**src/rtl/fp_conv_pipe_pkg.sv**
```systemverilog
// Shared types and helpers for the pipelined floating-point format converter.
// Also defines the FP_IEEE754_T struct macro used to unpack {sign, exp, mant}.
`ifndef FP_IEEE754_T
`define FP_IEEE754_T(X, M) struct packed {logic sign; logic [(X)-1:0] exp; logic [(M)-1:0] mant;}
`endif

package fp_conv_pipe_pkg;

    typedef enum logic [1:0] {
        FPC_NORM,
        FPC_ZERO,
        FPC_INF,
        FPC_NAN
    } fp_class_t;

    // IEEE754 exponent bias for an n-bit exponent field.
    function automatic int EXP_OFFSET(input int n);
        return (1 << (n - 1)) - 1;
    endfunction

    function automatic int MAX(input int a, input int b);
        return (a > b) ? a : b;
    endfunction

    // Signed width that holds any rebiased exponent plus a rounding carry.
    function automatic int CONV_EXW(input int inx, input int onx);
        return MAX(inx, onx) + 2;
    endfunction

endpackage

```
**src/rtl/fp_conv_pipe_if.sv**
```systemverilog
// Handshake bus for fp_conv_pipe: input valid/ready/data and output valid/ready/data/flags.
interface fp_conv_pipe_if #(
    parameter int unsigned INX = 8,
    parameter int unsigned INM = 23,
    parameter int unsigned ONX = 5,
    parameter int unsigned ONM = 10
) ();
    logic               IN_VALID;
    logic               IN_READY;
    logic [INX+INM:0]   A;
    logic               OUT_VALID;
    logic               OUT_READY;
    logic [ONX+ONM:0]   XOUT;
    logic               OVF;
    logic               UNF;

    // Converter side.
    modport slave (
        input  IN_VALID, A, OUT_READY,
        output IN_READY, OUT_VALID, XOUT, OVF, UNF
    );

    // Producer/consumer side.
    modport master (
        output IN_VALID, A, OUT_READY,
        input  IN_READY, OUT_VALID, XOUT, OVF, UNF
    );
endinterface

```
**src/rtl/fp_conv_pipe_round_pack.sv**
```systemverilog
// fp_round_pack: combinational rounding, range check and packing of one converted value.
// FP_CONV_RNE_EN selects round-to-nearest-even; otherwise the mantissa is truncated.
module fp_round_pack
    import fp_conv_pipe_pkg::*;
#(
    parameter int unsigned ONX = 5,
    parameter int unsigned ONM = 10,
    parameter int unsigned EXW = 10
) (
    input  fp_class_t               i_class,
    input  logic                    i_sign,
    input  logic signed [EXW-1:0]   i_ex,
    input  logic [ONM-1:0]          i_mant,
    input  logic                    i_g,
    input  logic                    i_s,
    output logic [ONX+ONM:0]        o_x,
    output logic                    o_ovf,
    output logic                    o_unf
);
    localparam logic signed [EXW-1:0] EMAX = EXW'((1 << ONX) - 1);

    logic                   w_inc;
    logic [ONM:0]           w_mant_inc;
    logic [ONM-1:0]         w_mant_fin;
    logic signed [EXW-1:0]  w_ex_fin;

`ifdef FP_CONV_RNE_EN
    assign w_inc = i_g && (i_s || i_mant[0]);
`else
    logic w_unused;
    assign w_unused = i_g ^ i_s;
    assign w_inc    = 1'b0;
`endif

    // Round, then fold a mantissa carry-out into the exponent.
    always_comb begin
        w_mant_inc = {1'b0, i_mant} + {{ONM{1'b0}}, w_inc};
        w_mant_fin = w_mant_inc[ONM-1:0];
        w_ex_fin   = i_ex;
        if (w_mant_inc[ONM]) begin
            w_mant_fin = '0;
            w_ex_fin   = i_ex + $signed(EXW'(1));
        end
    end

    // Output class priority: NaN, Inf, zero, overflow, underflow, normal.
    always_comb begin
        o_x   = {i_sign, w_ex_fin[ONX-1:0], w_mant_fin};
        o_ovf = 1'b0;
        o_unf = 1'b0;
        unique case (i_class)
            FPC_NAN:  o_x = {1'b0, {ONX{1'b1}}, {{(ONM-1){1'b0}}, 1'b1}};
            FPC_INF:  o_x = {i_sign, {ONX{1'b1}}, {ONM{1'b0}}};
            FPC_ZERO: o_x = {i_sign, {(ONX+ONM){1'b0}}};
            default: begin
                if (w_ex_fin >= EMAX) begin
                    o_x   = {i_sign, {ONX{1'b1}}, {ONM{1'b0}}};
                    o_ovf = 1'b1;
                end else if (w_ex_fin[EXW-1] || (w_ex_fin == '0)) begin
                    o_x   = {i_sign, {(ONX+ONM){1'b0}}};
                    o_unf = 1'b1;
                end
            end
        endcase
    end
endmodule

```
**src/rtl/fp_conv_pipe.sv**
```systemverilog
// fp_conv_pipe: 2-stage valid/ready float format converter (default float32 -> float16).
// Stage 1 classifies/rebiases/splits the mantissa, stage 2 registers the rounded result.
// Build option FP_CONV_RNE_EN enables round-to-nearest-even (else truncation).
module fp_conv_pipe
    import fp_conv_pipe_pkg::*;
#(
    parameter int unsigned INX = 8,
    parameter int unsigned INM = 23,
    parameter int unsigned ONX = 5,
    parameter int unsigned ONM = 10
) (
    input  logic          CLK,
    input  logic          RST,
    fp_conv_pipe_if.slave bus
);
    localparam int unsigned   EXW   = int'(CONV_EXW(INX, ONX));
    localparam int unsigned   GB    = INM - ONM - 1;
    localparam logic [INM-1:0] SMASK = (INM'(1) << GB) - INM'(1);

    typedef `FP_IEEE754_T(INX, INM) fp_in_t;

    fp_in_t                 w_a;
    fp_class_t              w_class;
    logic signed [EXW-1:0]  w_ex;
    logic                   w_s2_ready;
    logic                   w_in_ready;
    logic                   w_in_fire;
    logic [ONX+ONM:0]       w_x;
    logic                   w_ovf;
    logic                   w_unf;

    logic                   r_s1_valid;
    fp_class_t              r_s1_class;
    logic                   r_s1_sign;
    logic signed [EXW-1:0]  r_s1_ex;
    logic [ONM-1:0]         r_s1_mant;
    logic                   r_s1_g;
    logic                   r_s1_s;
    logic                   r_out_valid;
    logic [ONX+ONM:0]       r_xout;
    logic                   r_ovf;
    logic                   r_unf;

    assign w_a        = bus.A;
    assign w_s2_ready = !r_out_valid || bus.OUT_READY;
    assign w_in_ready = !r_s1_valid || w_s2_ready;
    assign w_in_fire  = bus.IN_VALID && w_in_ready;

    assign w_ex = $signed({{(EXW-INX){1'b0}}, w_a.exp}) - $signed(EXW'(EXP_OFFSET(INX)))
                + $signed(EXW'(EXP_OFFSET(ONX)));

    // Classify the input; denormal inputs are flushed to zero.
    always_comb begin
        w_class = FPC_NORM;
        if (w_a.exp == {INX{1'b1}}) begin
            w_class = (w_a.mant != '0) ? FPC_NAN : FPC_INF;
        end else if (w_a.exp == '0) begin
            w_class = FPC_ZERO;
        end
    end

    // Stage 1: load on input transfer, empty when content moves on with nothing behind it.
    always_ff @(posedge CLK or posedge RST) begin
        if (RST) begin
            r_s1_valid <= 1'b0;
            r_s1_class <= FPC_NORM;
            r_s1_sign  <= 1'b0;
            r_s1_ex    <= '0;
            r_s1_mant  <= '0;
            r_s1_g     <= 1'b0;
            r_s1_s     <= 1'b0;
        end else if (w_in_fire) begin
            r_s1_valid <= 1'b1;
            r_s1_class <= w_class;
            r_s1_sign  <= w_a.sign;
            r_s1_ex    <= w_ex;
            r_s1_mant  <= w_a.mant[INM-1 -: ONM];
            r_s1_g     <= w_a.mant[GB];
            r_s1_s     <= |(w_a.mant & SMASK);
        end else if (w_s2_ready) begin
            r_s1_valid <= 1'b0;
        end
    end

    fp_round_pack #(
        .ONX (ONX),
        .ONM (ONM),
        .EXW (EXW)
    ) u_round_pack (
        .i_class (r_s1_class),
        .i_sign  (r_s1_sign),
        .i_ex    (r_s1_ex),
        .i_mant  (r_s1_mant),
        .i_g     (r_s1_g),
        .i_s     (r_s1_s),
        .o_x     (w_x),
        .o_ovf   (w_ovf),
        .o_unf   (w_unf)
    );

    // Stage 2: advance whenever the output slot is free or being consumed; hold otherwise.
    always_ff @(posedge CLK or posedge RST) begin
        if (RST) begin
            r_out_valid <= 1'b0;
            r_xout      <= '0;
            r_ovf       <= 1'b0;
            r_unf       <= 1'b0;
        end else if (w_s2_ready) begin
            r_out_valid <= r_s1_valid;
            if (r_s1_valid) begin
                r_xout <= w_x;
                r_ovf  <= w_ovf;
                r_unf  <= w_unf;
            end
        end
    end

    assign bus.IN_READY  = w_in_ready;
    assign bus.OUT_VALID = r_out_valid;
    assign bus.XOUT      = r_xout;
    assign bus.OVF       = r_ovf;
    assign bus.UNF       = r_unf;
endmodule

```
**src/flat_wrapper.sv**
```systemverilog
// flat-port wrapper written by rule: the top's interface ports become plain ports
module fp_conv_pipe_flat import fp_conv_pipe_pkg::*;
#(
    parameter int unsigned INX = 8,
    parameter int unsigned INM = 23,
    parameter int unsigned ONX = 5,
    parameter int unsigned ONM = 10
)
  (CLK, RST, bus_IN_VALID, bus_A, bus_OUT_READY, bus_IN_READY, bus_OUT_VALID, bus_XOUT, bus_OVF, bus_UNF);
  fp_conv_pipe_if #(.INX(INX), .INM(INM), .ONX(ONX), .ONM(ONM)) bus_i ();
  input  logic CLK;
  input  logic RST;
  input wire logic [$bits(bus_i.IN_VALID)-1:0] bus_IN_VALID;
  input wire logic [$bits(bus_i.A)-1:0] bus_A;
  input wire logic [$bits(bus_i.OUT_READY)-1:0] bus_OUT_READY;
  output wire logic [$bits(bus_i.IN_READY)-1:0] bus_IN_READY;
  output wire logic [$bits(bus_i.OUT_VALID)-1:0] bus_OUT_VALID;
  output wire logic [$bits(bus_i.XOUT)-1:0] bus_XOUT;
  output wire logic [$bits(bus_i.OVF)-1:0] bus_OVF;
  output wire logic [$bits(bus_i.UNF)-1:0] bus_UNF;
  assign bus_i.IN_VALID = bus_IN_VALID;
  assign bus_i.A = bus_A;
  assign bus_i.OUT_READY = bus_OUT_READY;
  assign bus_IN_READY = bus_i.IN_READY;
  assign bus_OUT_VALID = bus_i.OUT_VALID;
  assign bus_XOUT = bus_i.XOUT;
  assign bus_OVF = bus_i.OVF;
  assign bus_UNF = bus_i.UNF;
  fp_conv_pipe #(.INX(INX), .INM(INM), .ONX(ONX), .ONM(ONM)) u_core (.CLK(CLK), .RST(RST), .bus(bus_i));
endmodule
```
**config.mk**
```make
export PLATFORM = asap7
export DESIGN_NAME = fp_conv_pipe_flat
export DESIGN_NICKNAME = d
export VERILOG_FILES = /design/src/rtl/fp_conv_pipe_pkg.sv /design/src/rtl/fp_conv_pipe_if.sv /design/src/rtl/fp_conv_pipe_round_pack.sv /design/src/rtl/fp_conv_pipe.sv /design/src/flat_wrapper.sv
export SDC_FILE = /design/constraint.sdc
export NUM_CORES = 1
export LEC_CHECK = 0
export BUFFER_PORTS_ARGS = -buffer_cell BUFx2_ASAP7_75t_R
export CELL_PAD_IN_SITES_DETAIL_PLACEMENT = 0
export CELL_PAD_IN_SITES_GLOBAL_PLACEMENT = 1
export CORE_MARGIN = 2
export CORE_UTILIZATION = 35
export CORNER = TC
export DETAILED_ROUTE_END_ITERATION = 8
export GPL_ROUTABILITY_DRIVEN = 0
export PLACE_DENSITY_LB_ADDON = 0.2
export SYNTH_ARGS = -nofsm -noshare
export SYNTH_HDL_FRONTEND = slang
export SYNTH_SLANG_ARGS = --single-unit
```
**constraint.sdc**
```tcl
# times in ps, capacitances in fF
create_clock -name CLK -period 260 [get_ports CLK]
set_input_delay 26 -clock CLK [delete_from_list [all_inputs] [get_ports CLK]]
set_output_delay 26 -clock CLK [all_outputs]
set_load 3 [all_outputs]
```
==> impl_metrics.toml, run 1 <==
[status]
outcome = "finished, final reports clean"

[routing]
initialDrtViolationCount = 56
vias = 2055
avgRoutedWirePerCell_um = 1.56
detail_route.vias_per_cell = 5.42
drt.antenna.violating_nets = 0
dr.pass1.iters = 3
finalWirelength_um = 592
drc = 0

[clocking]
tritoncts_num_sinks = 42
clk-insertion-delay-late_ps = 54
cts.root.buffer_cell = "BUFx2"
ctsLongestPathBuffers = 2
cts.htree.levels = 2
cts_tree = "built"
cts_inserted_buffers = 5
cts.repair.resized = 0
post_cts.repair.setup_buffers = 0
path_clk_slew_ps = 41

[setup_path]
cp-end-kind = "output pin"
setup.worst_path.class = "reg2out"
rr_worst_depth = 5
worst_ep_arrival_time_ps = 222
required_ps = 234
critical_path.startpoint_type = "flip-flop"
worst-path-max-fanout = 5
worst_path_largest_cell_delay_ps = 80
critical_path.cell_chain = "OR3x1, BUFx2"
timing.rr.end = "u_core.bus.XOUT[4]"
reg2reg_from = "u_core.r_s1_ex[8]"
timing.reg2reg.setup_slack_ps = 15
timing.critical_path.slowest_stage_cell = "DFFASRHQNx1"

[placement]
detailed_place_hpwl_um = 463
detailedPlace.worstSlack_ps = 19.1
port_buffers = 55

[sta]
maxClockFrequency_ghz = 4.04
worst-slew-pin-transition_ps = 128
final_hold_viol_count = 0
slew_headroom_pct = 60.0
report.final.setup_viol = 0
finClkSkew_ps = 5.03
finalHoldWorstSlack_ps = 2.46
grt_setup_unrepaired = "no"
slew_violations = 0
post_route_setup_slack_ps = 12.4
setup-tns-final_ps = 0
timing.final.crit_share_pct = 95.2
finalWorstPathRequiredPeriod_ps = 248

[grt]
global_route_usage_over_all_layers_pct = 4.16
grt_start_max_net_pins = 43
grt_pass1_wl_um = 953
grt_remaining_overflow = 0
first_global_vias = 1922

[floorplan]
fp.dieArea_um2 = 172
core_area_um2 = 80.4
placement_rows = 33
design.portCount = 56
initial_utilization_pct = 36.2
fp.dieW_um = 13.1
die-height_um = 13.1

[synthesis]
synthesis.yosys.warnings = 1
synth_top_area_cell = "DFFASRHQNx1"
syn_area_cell_um2 = 0.162
postSynth.asyncResetShare_pct = 100
netlist.area_leader.share_pct = 54.7
synth.most_common_cell = "DFFASRHQNx1"
synth_area_leaders = "DFFASRHQNx1, OA21x2, NAND2x1, OAI22x1, INVx1"
yosysUniqueCellTypes = 30
yosys-top-cells-count = "DFFASRHQNx1, INVx1, OA21x2"
synthFlopType = "DFFASRHQNx1"
post_synth_inst_count = 180
syn-cell-area_um2 = 29.1
yosys_register_bits = 42
yosysSeqAreaShare_pct = 54.7

[finish]
layout.nets = 348
seqCellArea_um2 = 15.9
multiInputGateArea_um2 = 11.1
n_antenna_cell = 0
area_growth_syn_to_layout_pct = 36.4
drive_gt1_share_pct = 41.5
fillers = 435

[power_and_ir_drop]
ir_worst_vdd_mv = 2.35
cellLeakagePower_uw = 0.0267
power_density_nw_per_um2 = 11000

[min_path]
worstHoldPathType = "in2async"

[flow_run]
drv.max_cap_violation_count = 0
==> worst max-delay path by stage <==
stage                                     from            endpoint  depth (start not counted)
after floorplan           u_core.bus.OUT_VALID  u_core.bus.XOUT[1]                          6
after global placement       u_core.r_s1_ex[8]  u_core.bus.XOUT[6]                          5
after detailed placement     u_core.r_s1_ex[8]  u_core.bus.XOUT[3]                          5
after CTS                 u_core.bus.OUT_VALID        bus_IN_READY                          2
after global routing      u_core.bus.OUT_VALID        bus_IN_READY                          2
final                     u_core.bus.OUT_VALID        bus_IN_READY                          2
==> area by class of cell <==
type	count	share of cell area, %
clock buffer	7	1.95
tie	42	4.63
multi-input combinational	104	27.8
tap	66	4.85
timing repair buffer	92	17.7
clock inverter	1	0.184
inverter	25	2.76
sequential	42	40.1
==> placed cells by master (no fill, tap or decap) <==
| cell type | Yosys | final |
|---|---|---|
| AOI21x1 | 3 | 3 |
| OR4x1 | 7 | 7 |
| NAND2x2 | 1 | 1 |
| OR2x2 | 3 | 3 |
| AND3x1 | 2 | 2 |
| AOI22x1 | 5 | 5 |
| AND5x1 | 1 | 1 |
| OAI22x1 | 9 | 9 |
| AND4x2 | 1 | 1 |
| BUFx3 | 1 | 11 |
| INVx3 | 0 | 1 |
| AO21x1 | 7 | 7 |
| NOR2x1 | 3 | 3 |
| AND4x1 | 3 | 3 |
| BUFx10 | 0 | 2 |
| INVx1 | 25 | 25 |
| OR5x1 | 4 | 4 |
| AO221x1 | 1 | 1 |
| OAI21x1 | 3 | 3 |
| XOR2x2 | 1 | 1 |
| OA211x2 | 2 | 2 |
| DFFASRHQNx1 | 42 | 42 |
| XNOR2x2 | 1 | 1 |
| TIEHIx1 | 1 | 42 |
| BUFx2 | 1 | 84 |
| AND2x2 | 2 | 2 |
| OR3x1 | 9 | 9 |
| OA21x2 | 18 | 18 |
| NAND2x1 | 17 | 17 |
| NOR2x2 | 1 | 1 |
| BUFx6f | 4 | 2 |
==> cells by family (layout without fill, tap and decap cells) <==
kind of cell / after synthesis / count (layout) / share of synthesized area, %
AND/OR/NAND/NOR: 54 / 54 / 17.7
AO/OA/AOI/OAI: 48 / 48 / 19.1
flip-flops: 42 / 42 / 54.7
buffers and inverters: 33 / 125 / 7.12
XOR/XNOR: 2 / 2 / 1.10
other: 1 / 42 / 0.150
==> timing repair <==
item,4_1_cts,5_1_grt
endpoints found under the setup margin,0,0
hold buffers,18,6
hold endpoints to repair,17,6
==> registers in the layout (all words and copies together), names as in the netlist, 2 cells and up <==
name,flops
u_core.r_s1_ex,9
u_core.r_s1_class,2
u_core.bus.XOUT,16
u_core.r_s1_mant,10
==> critical path, delay by kind of cell, from the launching register on <==
kind / cells / cell delay [ps]
and+or+nand+nor: 1 / 52
DFF: 1 / 80
buffers and inverters: 1 / 34
==> stage by stage <==
stage | power [µW] | util (%) | std cells | cell area, µm²
after detailed placement | 321 | 46.2 | 347 | 37.1
after CTS | 438 | 48.8 | 373 | 39.2
final | 436 | 49.4 | 379 | 39.7
after global routing | 453 | 49.4 | 379 | 39.7
after global placement | 321 | 46.2 | 347 | 37.1
after floorplan | 287 | - | 221 | 30.9
==> report_power, final <==
part / internal, µW / leakage (µW) / total (µW) / switching, µW
combinational: 59.5 / 0.0183 / 122 / 62.4
sequential: 180 / 0.00731 / 198 / 18.1
clock: 53.3 / 0.00103 / 116 / 62.5
total: 293 / 0.0267 / 436 / 143
==> metal layers <==
metal / up-vias / track usage (%) / wire length [µm]
M4: 26 / 2.05 / 48
M2: 1103 / 9.42 / 256
M7: - / 0 / 0
M6: 0 / 0 / 0
M1: 841 / - / -
M3: 85 / 7.33 / 257
M5: 0 / 1.73 / 29
Note: power is estimated with default switching activity, not from simulation.
==> inputs of run 2 (changes only) <==
--- a/config.mk
+++ b/config.mk
@@ -5,9 +5,11 @@
 export SDC_FILE = /design/constraint.sdc
 export NUM_CORES = 1
 export LEC_CHECK = 0
+export ABC_AREA = 1
 export BUFFER_PORTS_ARGS = -buffer_cell BUFx2_ASAP7_75t_R
-export CELL_PAD_IN_SITES_DETAIL_PLACEMENT = 0
-export CELL_PAD_IN_SITES_GLOBAL_PLACEMENT = 1
+export CAP_MARGIN = 10
+export CELL_PAD_IN_SITES_DETAIL_PLACEMENT = 1
+export CELL_PAD_IN_SITES_GLOBAL_PLACEMENT = 2
 export CORE_MARGIN = 2
 export CORE_UTILIZATION = 35
 export CORNER = TC
==> run 2 against run 1 <==
Compared with the run above: power grew 11%; non-clock buffer count shrank 6; die area up 9.1%; clock-buffer cell count is 1 higher; sequential share of layout area fell by 3.1 points; first-iteration DRC count fell by 30%; sequential power increased by 4%; largest cell class unchanged.
==> impl_metrics.toml, run 2 <==
[status]
outcome = "finished, final reports clean"

[placement]
detailed_place_hpwl_um = 532
post_dp_cell_area_um2 = 40.7
port_buffers = 55

[sta]
slew_headroom_pct = 41.4
finalWorstPathRequiredPeriod_ps = 247
finalHoldWorstSlack_ps = 2.26
slew_violations = 0
report.final.setup_viol = 0
timing.final.crit_share_pct = 95.0
finClkSkew_ps = 5.46
grt_setup_unrepaired = "no"
maxClockFrequency_ghz = 4.05
worst-slew-pin-transition_ps = 188
setup-tns-final_ps = 0
final_hold_viol_count = 0

[synthesis]
synthesis.yosys.warnings = 1
yosys-top-cells-count = "NOR2x1, DFFASRHQNx1, INVx1"
yosysUniqueCellTypes = 27
post_synth_inst_count = 239
yosys_register_bits = 42
yosysSeqAreaShare_pct = 48.3
syn-cell-area_um2 = 33.0
synth.most_common_cell = "NOR2x1"
syn_area_cell_um2 = 0.138
postSynth.asyncResetShare_pct = 100
synth_top_area_cell = "DFFASRHQNx1"
synth_area_leaders = "DFFASRHQNx1, NOR2x1, AO21x1, INVx1, NAND2x1"
netlist.area_leader.share_pct = 48.3
synthFlopType = "DFFASRHQNx1"

[finish]
finalInstanceArea_um2 = 43.0
final_util_pct = 47.4
area_growth_syn_to_layout_pct = 30.6
largest_register_ffs = 16
layout.nets = 399
mostFrequentLayoutCells = "BUFx2, NOR2x1, DFFASRHQNx1, TIEHIx1, INVx1"
layout.cells.most_common = "BUFx2"
drive_gt1_share_pct = 33.0
n_antenna_cell = 0

[clocking]
clk-insertion-delay-late_ps = 54
tritoncts_num_sinks = 42
path_clk_slew_ps = 38
cts.root.buffer_cell = "BUFx2"
ctsLongestPathBuffers = 2
cts_tree = "built"
cts_inserted_buffers = 5
cts.htree.levels = 2
cts.repair.resized = 0

[setup_path]
worst_ep_arrival_time_ps = 282
timing.critical_path.buf_inv = 1
worst-path-max-fanout = 6
critical_path.top_delay_family = "simple AND/OR/NAND/NOR gates"
required_ps = 294
critical_path.startpoint_type = "flip-flop"
timing.reg2reg.setup_slack_ps = 13
critical_path.cell_chain = "NOR2x1, AND2x2, NOR2x1, INVx1, OR3x1, OAI21x1"
timing.critical_path.slowest_stage_cell = "DFFASRHQNx1"
cp-end-kind = "flip-flop"
worst_path_largest_cell_delay_ps = 75
setup.worst_path.class = "reg2reg"
cp_common_cell = "NOR2x1"

[floorplan]
design.portCount = 56
fp.dieArea_um2 = 188
fp.dieW_um = 13.7
initial_utilization_pct = 36.3
core_area_um2 = 90.8
die-height_um = 13.7
placement_rows = 35

[routing]
detailroute.wirelength.m3_um = 286
routedLengthm2_um = 297
detail_route.vias_per_cell = 5.16
drc = 0
dr.pass1.iters = 2
vias = 2238
finalWirelength_um = 679
routed-wl-m4_um = 62
avgRoutedWirePerCell_um = 1.56
initialDrtViolationCount = 39
drt.antenna.violating_nets = 0

[grt]
grt_pass1_wl_mm = 1.12
first_global_vias = 2250
global_route_usage_over_all_layers_pct = 4.45
grt_start_max_net_pins = 43
grt_remaining_overflow = 0

[power_and_ir_drop]
total_power_uw = 486
cellLeakagePower_uw = 0.0271
ir_worst_vdd_mv = 3.24
power_density_nw_per_um2 = 11300

[min_path]
worstHoldPathType = "in2reg"

[flow_run]
drv.max_cap_violation_count = 0
run 2: cell count changes in the layout (fill, tap and decap cells not counted), sizes merged, moves of 6 or more:
cell	delta
OA21	-15
AOI21	+6
AO21	+24
NOR2	+55
OAI22	-9
INV	+10
run 2: worst reg2reg max path: stages (launching register included):
cell and delay (ps):
DFFASRHQNx1 75, NOR2x1 24, AND2x2 27, NOR2x1 22, INVx1 31, OR3x1 39
OAI21x1 9
run 2: where the power goes:
group / internal, µW / switching [µW] / leakage, µW / total, µW
clock network: 52.3 / 60.0 / 0.000955 / 112
logic: 73.1 / 93.8 / 0.0190 / 167
registers: 186 / 20.0 / 0.00710 / 206
run 2: final timing paths:
path | from | end | cells past startpoint
hold / removal | bus_IN_VALID | u_core.r_s1_valid | 3
hold reg to reg | u_core.r_s1_ex[5] | u_core.r_s1_ex[5] | 1
max in group asynchronous | RST | u_core.bus.XOUT[8] | 2
setup reg to reg | u_core.bus.OUT_VALID | u_core.r_s1_ex[5] | 6
min in group asynchronous | RST | u_core.bus.XOUT[13] | 2
setup / recovery | u_core.bus.OUT_VALID | u_core.r_s1_ex[5] | 6
run 2: through the flow:
step	worst slack [ps]	cells
after CTS	11.3	432
after global routing	1.65	434
final	13.0	434
after floorplan	20.5	280
after global placement	19.4	405
after detailed placement	13.6	405
run 2: layer usage:
layer / part of all wire (%) / GRT usage [%] / up-vias
M7: 0 / 0 / -
M6: 0 / 0 / 0
M5: 4.9 / 1.83 / 0
M4: 9.1 / 2.53 / 27
M3: 42 / 7.59 / 81
M2: 44 / 10.1 / 1176
M1: - / - / 954
run 2: logic make-up (layout without fill, tap and decap cells):
logic type / count (synthesis) / after routing / synth area share (%)
AO/OA/AOI/OAI: 49 / 49 / 15.2
XOR/XNOR: 1 / 1 / 0.487
buffers and inverters: 46 / 130 / 8.01
flip-flops: 42 / 42 / 48.3
other: 1 / 42 / 0.133
AND/OR/NAND/NOR: 100 / 100 / 27.8
run 2: repair_timing:
action	4_1_cts	5_1_grt
setup buffers	0	0
hold endpoints to repair	18	2
hold buffers	19	2
run 2: final cells by class:
type,instances,area (µm²)
repair buffers,86,6.47
clock buffers,8,0.816
tie cells,42,1.84
multi-input cells,150,14.3
well taps,70,2.04
flip-flops and latches,42,15.9
inverters,36,1.60
fillers,674,47.8
